--- src/rtl/i2c_regmap_slave.sv ---
`default_nettype none
// +----------------------------------------------------------------------------+
// | Module      : i2c_regmap_slave                                             |
// | Description : I2C target with 8-bit register map (ID, scratch, LED, SW,    |
// |               optional SPI status when I2C_SPI_STATUS_EN is defined).      |
// | Revision    : 1.0 - initial release                                        |
// +----------------------------------------------------------------------------+
module i2c_regmap_slave #(
    parameter logic [6:0] SLAVE_ADDR = 7'h50,
    parameter logic [7:0] DEVICE_ID  = 8'hA7
) (
    input  logic       clk,
    input  logic       rst,
    input  logic       scl_i,
    input  logic       sda_i,
    output logic       sda_o,
    output logic       sda_oe,
    output logic [7:0] led_out,
    input  logic [7:0] sw_in,
    input  logic       spi_active,
    input  logic [7:0] spi_rx_byte
);
    localparam logic [7:0] c_version = 8'h01;

    typedef enum logic [3:0] {
        S_IDLE     = 4'd0,
        S_ADDR     = 4'd1,
        S_ADDR_ACK = 4'd2,
        S_REG      = 4'd3,
        S_REG_ACK  = 4'd4,
        S_WDATA    = 4'd5,
        S_WACK     = 4'd6,
        S_RDATA    = 4'd7,
        S_RACK     = 4'd8
    } state_t;

    state_t     r_state;
    logic [1:0] r_scl_sync, r_sda_sync;
    logic       r_scl_prev, r_sda_prev;
    logic [7:0] r_sw_meta, r_sw_sync;
    logic [2:0] r_bit_cnt;
    logic [7:0] r_shift, r_ptr;
    logic       r_full, r_rw, r_mack, r_sda_oe;
    logic [7:0] r_scratch0, r_scratch1, r_led;

    logic       w_scl, w_sda, w_scl_rise, w_scl_fall, w_start, w_stop, w_wr_en;
    logic [7:0] w_wr_byte, w_rd_addr, w_rd_data;

    // Idle bus level is high, so synchronizers reset to 1 to avoid false edges.
    always_ff @(posedge clk) begin
        if (rst) begin
            r_scl_sync <= 2'b11;
            r_sda_sync <= 2'b11;
            r_scl_prev <= 1'b1;
            r_sda_prev <= 1'b1;
            r_sw_meta  <= 8'h00;
            r_sw_sync  <= 8'h00;
        end else begin
            r_scl_sync <= {r_scl_sync[0], scl_i};
            r_sda_sync <= {r_sda_sync[0], sda_i};
            r_scl_prev <= r_scl_sync[1];
            r_sda_prev <= r_sda_sync[1];
            r_sw_meta  <= sw_in;
            r_sw_sync  <= r_sw_meta;
        end
    end

    assign w_scl      = r_scl_sync[1];
    assign w_sda      = r_sda_sync[1];
    assign w_scl_rise = w_scl & ~r_scl_prev;
    assign w_scl_fall = ~w_scl & r_scl_prev;
    assign w_start    = w_scl & r_scl_prev & r_sda_prev & ~w_sda;
    assign w_stop     = w_scl & r_scl_prev & ~r_sda_prev & w_sda;
    assign w_wr_byte  = {r_shift[6:0], w_sda};
    assign w_wr_en    = (r_state == S_WDATA) && w_scl_rise && (r_bit_cnt == 3'd7);
    // After a master ACK the next byte comes from the incremented pointer.
    assign w_rd_addr  = (r_state == S_RACK) ? r_ptr + 8'd1 : r_ptr;

    always_comb begin
        w_rd_data = 8'h00;
        case (w_rd_addr)
            8'h00:   w_rd_data = DEVICE_ID;
            8'h01:   w_rd_data = c_version;
            8'h05:   w_rd_data = r_scratch0;
            8'h06:   w_rd_data = r_scratch1;
            8'h20:   w_rd_data = r_led;
            8'h21:   w_rd_data = r_sw_sync;
`ifdef I2C_SPI_STATUS_EN
            8'h30:   w_rd_data = {7'b0, spi_active};
            8'h31:   w_rd_data = spi_rx_byte;
`endif
            default: w_rd_data = 8'h00;
        endcase
    end

`ifndef I2C_SPI_STATUS_EN
    logic w_spi_unused;
    assign w_spi_unused = ^{spi_active, spi_rx_byte};
`endif

    always_ff @(posedge clk) begin
        if (rst) begin
            r_scratch0 <= 8'h00;
            r_scratch1 <= 8'h00;
            r_led      <= 8'h00;
        end else if (w_wr_en) begin
            case (r_ptr)
                8'h05:   r_scratch0 <= w_wr_byte;
                8'h06:   r_scratch1 <= w_wr_byte;
                8'h20:   r_led      <= w_wr_byte;
                default: ;
            endcase
        end
    end

    always_ff @(posedge clk) begin
        if (rst) begin
            r_state   <= S_IDLE;
            r_bit_cnt <= 3'd0;
            r_shift   <= 8'h00;
            r_ptr     <= 8'h00;
            r_full    <= 1'b0;
            r_rw      <= 1'b0;
            r_mack    <= 1'b0;
            r_sda_oe  <= 1'b0;
        end else if (w_start) begin
            r_state   <= S_ADDR;
            r_bit_cnt <= 3'd0;
            r_full    <= 1'b0;
            r_sda_oe  <= 1'b0;
        end else if (w_stop) begin
            r_state   <= S_IDLE;
            r_full    <= 1'b0;
            r_sda_oe  <= 1'b0;
        end else begin
            case (r_state)
                S_ADDR, S_REG, S_WDATA: begin
                    if (w_scl_rise) begin
                        r_shift   <= w_wr_byte;
                        r_bit_cnt <= r_bit_cnt + 3'd1;
                        if (r_bit_cnt == 3'd7) begin
                            r_full <= 1'b1;
                            if (r_state == S_WDATA)
                                r_ptr <= r_ptr + 8'd1;
                        end
                    end else if (w_scl_fall && r_full) begin
                        r_full    <= 1'b0;
                        r_bit_cnt <= 3'd0;
                        if (r_state == S_ADDR) begin
                            if (r_shift[7:1] == SLAVE_ADDR) begin
                                r_rw     <= r_shift[0];
                                r_sda_oe <= 1'b1;
                                r_state  <= S_ADDR_ACK;
                            end else begin
                                r_state  <= S_IDLE;
                            end
                        end else if (r_state == S_REG) begin
                            r_ptr    <= r_shift;
                            r_sda_oe <= 1'b1;
                            r_state  <= S_REG_ACK;
                        end else begin
                            r_sda_oe <= 1'b1;
                            r_state  <= S_WACK;
                        end
                    end
                end
                S_ADDR_ACK: begin
                    if (w_scl_fall) begin
                        r_bit_cnt <= 3'd0;
                        if (r_rw) begin
                            r_shift  <= w_rd_data;
                            r_sda_oe <= ~w_rd_data[7];
                            r_state  <= S_RDATA;
                        end else begin
                            r_sda_oe <= 1'b0;
                            r_state  <= S_REG;
                        end
                    end
                end
                S_REG_ACK, S_WACK: begin
                    if (w_scl_fall) begin
                        r_sda_oe <= 1'b0;
                        r_state  <= S_WDATA;
                    end
                end
                S_RDATA: begin
                    if (w_scl_fall) begin
                        if (r_bit_cnt == 3'd7) begin
                            r_sda_oe  <= 1'b0;
                            r_bit_cnt <= 3'd0;
                            r_state   <= S_RACK;
                        end else begin
                            r_shift   <= {r_shift[6:0], 1'b0};
                            r_sda_oe  <= ~r_shift[6];
                            r_bit_cnt <= r_bit_cnt + 3'd1;
                        end
                    end
                end
                S_RACK: begin
                    if (w_scl_rise) begin
                        r_mack <= ~w_sda;
                    end else if (w_scl_fall) begin
                        if (r_mack) begin
                            r_ptr     <= r_ptr + 8'd1;
                            r_shift   <= w_rd_data;
                            r_sda_oe  <= ~w_rd_data[7];
                            r_bit_cnt <= 3'd0;
                            r_state   <= S_RDATA;
                        end else begin
                            r_state   <= S_IDLE;
                        end
                    end
                end
                default: ;
            endcase
        end
    end

    assign sda_o   = 1'b0;
    assign sda_oe  = r_sda_oe;
    assign led_out = r_led;

endmodule
`default_nettype wire

--- config.mk ---
export PLATFORM = asap7
export DESIGN_NAME = i2c_regmap_slave
export DESIGN_NICKNAME = d
export VERILOG_FILES = /design/src/rtl/i2c_regmap_slave.sv
export SDC_FILE = /design/constraint.sdc
export NUM_CORES = 1
export LEC_CHECK = 0
export ABC_AREA = 1
export BUFFER_PORTS_ARGS = -buffer_cell BUFx2_ASAP7_75t_R
export CAP_MARGIN = 20
export CORE_ASPECT_RATIO = 1.2
export CORE_MARGIN = 2
export CORE_UTILIZATION = 60
export CORNER = BC
export DETAILED_ROUTE_END_ITERATION = 10
export PLACE_DENSITY = 0.8
export SLEW_MARGIN = 25
export SYNTH_ARGS = -nofsm -noshare
export SYNTH_HDL_FRONTEND = slang
export SYNTH_SLANG_ARGS = --single-unit
export TNS_END_PERCENT = 5
--- constraint.sdc ---
# times in ps, capacitances in fF
create_clock -name clk -period 280 [get_ports clk]
set_input_delay 42 -clock clk [delete_from_list [all_inputs] [get_ports clk]]
set_output_delay 42 -clock clk [all_outputs]
set_load 0.5 [all_outputs]
==> flow_results.org <==
** Routing
- Antenna viol nets, final :: 0
- Via-per-instance ratio :: 6.765
- After detailed routing, the M4 layer carries 126 um of wire.
- Total routed wirelength :: 1219 um
- For this block, the via count after detailed routing is 4580.
- M3 WL post-DR :: 621 um
- In the final routing, the length of wire on M2 measures ~440 um.
- Pre-Repair DR Iteration Count :: 4
- Number of DRC markers after the initial detailed-route iteration :: between 80 and 90
- WL per Instance :: 1.801 um
- Highest routing layer actually used :: M5
- DRC violation count after routing :: 0

** Synth
- Counting flops and latches in the post-synthesis netlist gives 73.
- When the netlist entered floorplanning its net count stood at ~570.
- Post-synthesis instance total :: 553
- Count of warnings emitted by yosys :: 1
- Largest area contributor in the synthesized netlist :: DFFHQNx1_ASAP7_75t_R
- Most used DFF post-synth :: DFFHQNx1_ASAP7_75t_R
- In this run the cell area of the synthesized design comes to 67.27 um2.
- The share of the Yosys chip area taken by registers is 0.3164.
- Yosys cell types :: 39
- Yosys attributes the largest share of cell area to DFFHQNx1_ASAP7_75t_R (32%), NAND2x1_ASAP7_75t_R (10%), NOR2x1_ASAP7_75t_R (7.4%).
- Of all flip-flops after synthesis, the portion carrying an async set or reset was 0.
- The share of synthesized area in the top cell type comes to 0.3164.
- Mean instance size in the synthesized netlist :: about 0.12 um2

** Timing
- Measured against its own limit, the worst slew margin works out to 0.6590.
- Worst hold margin :: 4.413 ps
- Setup WS post-layout :: ~8.0 ps
- The final hold violation count was 0.
- Setup clock skew after layout :: around 2.9 ps
- Static timing analysis puts the maximum clock frequency at between 3 and 4 GHz.
- RSZ-0062 raised after global routing :: false
- At the pin with the least slew margin, the transition time is approximately 110 ps.
- In the finished design, the share of the clock period the worst path needs comes to 0.9714.
- Number of setup violations in the final report :: 0
- The count of pins over their slew limit is 0.
- For the finished layout, the period the worst path requires is between 200 and 300 ps.
- Total Negative Setup Slacks :: 0 ps

** Floorplan
- For this configuration, the core starts out at a cell density of 0.6172.
- Number of standard-cell rows in the floorplan :: 42
- In this run the count of I/O pins placed on the die edge is 31.
- Die width :: roughly 14 um
- The die covers 213.2 um2.
- The die is between 15 and 20 um tall.
- Floorplan core area :: ~110 um2

** Place
- Including well taps, the total number of placed cells is around 660.
- In this run the tool buffered the top-level ports with 20 buffer cells.
- Once detailed placement completed, the half-perimeter wirelength came to about 950 um.
- At the end of routability-driven placement, the weighted congestion stood at approximately 0.57.
- OpenSTA, run right after detailed placement, puts the worst setup slack at 9.343 ps.

** Final layout
- Share of final-layout standard cells stronger than drive strength 1 :: 0.2833
- Area overhead of the layout relative to synthesis :: 9.363%
- Net count, final :: just over 600
- The repair_antennas step left the layout with diodes totalling 0.
- The count of cells in the finished layout, fillers not included, comes to between 600 and 700.

** Clock network
- TritonCTS built the clock tree.
- Clock tree synthesis selected as its root buffer the cell BUFx4_ASAP7_75t_R.
- H-Tree Depth :: 3
- Sink count of the clock tree :: 73
- Max Buffers Root-to-Sink :: 2
- Hold repair after CTS inserted 0 buffers.
- Inserted Clock Buffers :: 9
- Clock latency on the worst-skew pair, taken at its later pin, is about 47 ps.
- Clock-pin slew was measured on the worst setup and hold paths at around 18 ps.

** Global route
- Entering global routing, the biggest net connects 30 pins.
- The via count of the first global-routing pass is 4279.
- For this run the aggregate overflow at the end of global routing stands at 0.
- The first global-routing pass estimated approximately 2000 um of wire.
- Total global routing track utilization :: 0.07143

** Critical path
- In this run the worst setup path terminates at r_shift[1].
- Tracing the worst setup path back leads to its startpoint at r_ptr[0].
- STA classifies the critical path endpoint as a flop.
- Reg2Reg Depth :: 13
- The worst setup path is launched from a flop.
- Required @ worst endpoint :: roughly 310 ps
- Capturing point of the worst reg2reg path :: r_shift[1]
- The worst register-to-register path begins at r_ptr[0].
- Along the worst path, the maximum fanout reaches 6.
- For flop-to-flop paths, the worst setup slack is 8 ps.
- Endpoint arrival time on the critical path :: 306 ps
- Class of the most critical setup path :: flop to flop

** Run status
- Result of the run :: completed

** Power
- In this run the static leakage power is ~51 nW.
- IR analysis of the VDD net gives a maximum drop of approximately 0.0037 V.
- Power Dens Cells :: between 10000 and 15000 nW/um2
- Tot Pwr :: slightly below 0.0008 W

** Worst hold path
- Class of the tightest hold or removal check :: input pin to flop
- In this run the most critical hold path is launched from sw_in[0].

** Run
- Max cap viols :: 0
## power by group
group | switching [W] | internal, W
clock | 0.000146 | 0.000201
combinational | 0.0000216 | 0.0000140
sequential | 0.00000349 | 0.000396
total | 0.000171 | 0.000611
## how the worst min path moves through the flow
stage | to | slack [ps] | cells past startpoint
floorplan | r_scl_sync[1] | 30 | 1
global placement | r_sda_sync[1] | 31 | 1
detailed placement | r_scl_sync[1] | 31 | 1
CTS | r_sw_meta[0] | 4 | 2
global route | r_sw_meta[0] | 1 | 2
finish | r_sw_meta[0] | 4 | 2
## metrics by stage
step | cell area (um2) | utilization
4_1_cts | 73.16 | 0.6712
5_1_grt | 73.57 | 0.6750
6_report | 73.57 | 0.6750
3_5_place_dp | 70.87 | 0.6502
3_3_place_gp | 70.87 | 0.6502
2_1_floorplan | 67.27 | -
## cell usage in the layout, fill, tap and decap left out, drive strengths merged
master,Yosys,final
NAND2,93,93
INV,78,79
DFFHQN,73,73
NOR2,69,69
BUF,25,64
OAI21,38,38
AOI21,34,34
OA211,29,29
AO21,21,21
AND2,20,20
AND3,16,16
OA21,12,12
NAND3,11,11
NOR3,5,5
XOR2,5,5
OR4,4,4
AND4,4,4
OR2,3,3
AOI22,3,3
OAI22,2,2
OR5,2,2
AO32,1,1
AO221,1,1
AOI211,1,1
AND5,1,1
XNOR2,1,1
TIELO,1,1
## critical path: stages (launching register included)
cell and delay (ps):
DFFHQNx1_ASAP7_75t_R 54, NOR2x2_ASAP7_75t_R 25, NAND2x2_ASAP7_75t_R 15, NOR2x2_ASAP7_75t_R 14, XOR2x2_ASAP7_75t_R 27, AOI21x1_ASAP7_75t_R 14, NOR2x2_ASAP7_75t_R 17, BUFx3_ASAP7_75t_R 23
NAND2x2_ASAP7_75t_R 14, NOR2x1_ASAP7_75t_R 11, NOR2x1_ASAP7_75t_R 9, NAND2x1_ASAP7_75t_R 11, OAI21x1_ASAP7_75t_R 9, AOI21x1_ASAP7_75t_R 10
## final cells by class
class	instances	area (um2)
multi-input combinational	376	39.85
fill	557	35.43
clock inverter	1	0.1166
inverter	78	3.543
tap	84	2.449
tie	1	0.04374
clock buffer	15	2.172
sequential	73	21.29
timing repair buffer	49	4.112
## synth_stat cells, drive strengths merged, types with 3 or more instances
cell	n
AOI22	3
AND4	4
AO21	21
AND3	16
XOR2	5
NOR3	5
OAI21	38
OR2	3
OA21	12
AND2	20
NAND3	11
INV	78
AOI21	34
BUF	25
OR4	4
NOR2	69
OA211	29
DFFHQN	73
NAND2	93
## registers in the layout, summed over array words and instances (netlist names), 3 cells and up
register	count
led_out	8
r_bit_cnt	3
r_ptr	8
r_scratch0	8
r_scratch1	8
r_shift	8
r_state	4
r_sw_meta	8
r_sw_sync	8
## repair_timing
action                                  4_1_cts  5_1_grt
endpoints found under the setup margin        0        2
resized for setup                             0        0
setup buffers                                 0        4
## cell families after synthesis
logic type      synth area share
compound gates            0.2380
xor+xnor                 0.01452
buf+inv                  0.09059
flops                     0.3164
other cells            0.0006502
simple gates              0.3398
## metal layers
layer,vias up,global-route usage
M7,-,0
M6,0,0
M1,1863,-
M5,0,0.01943
M2,2432,0.1572
M4,30,0.02228
M3,255,0.1468
No activity file was read; power rests on OpenSTA's default activity.
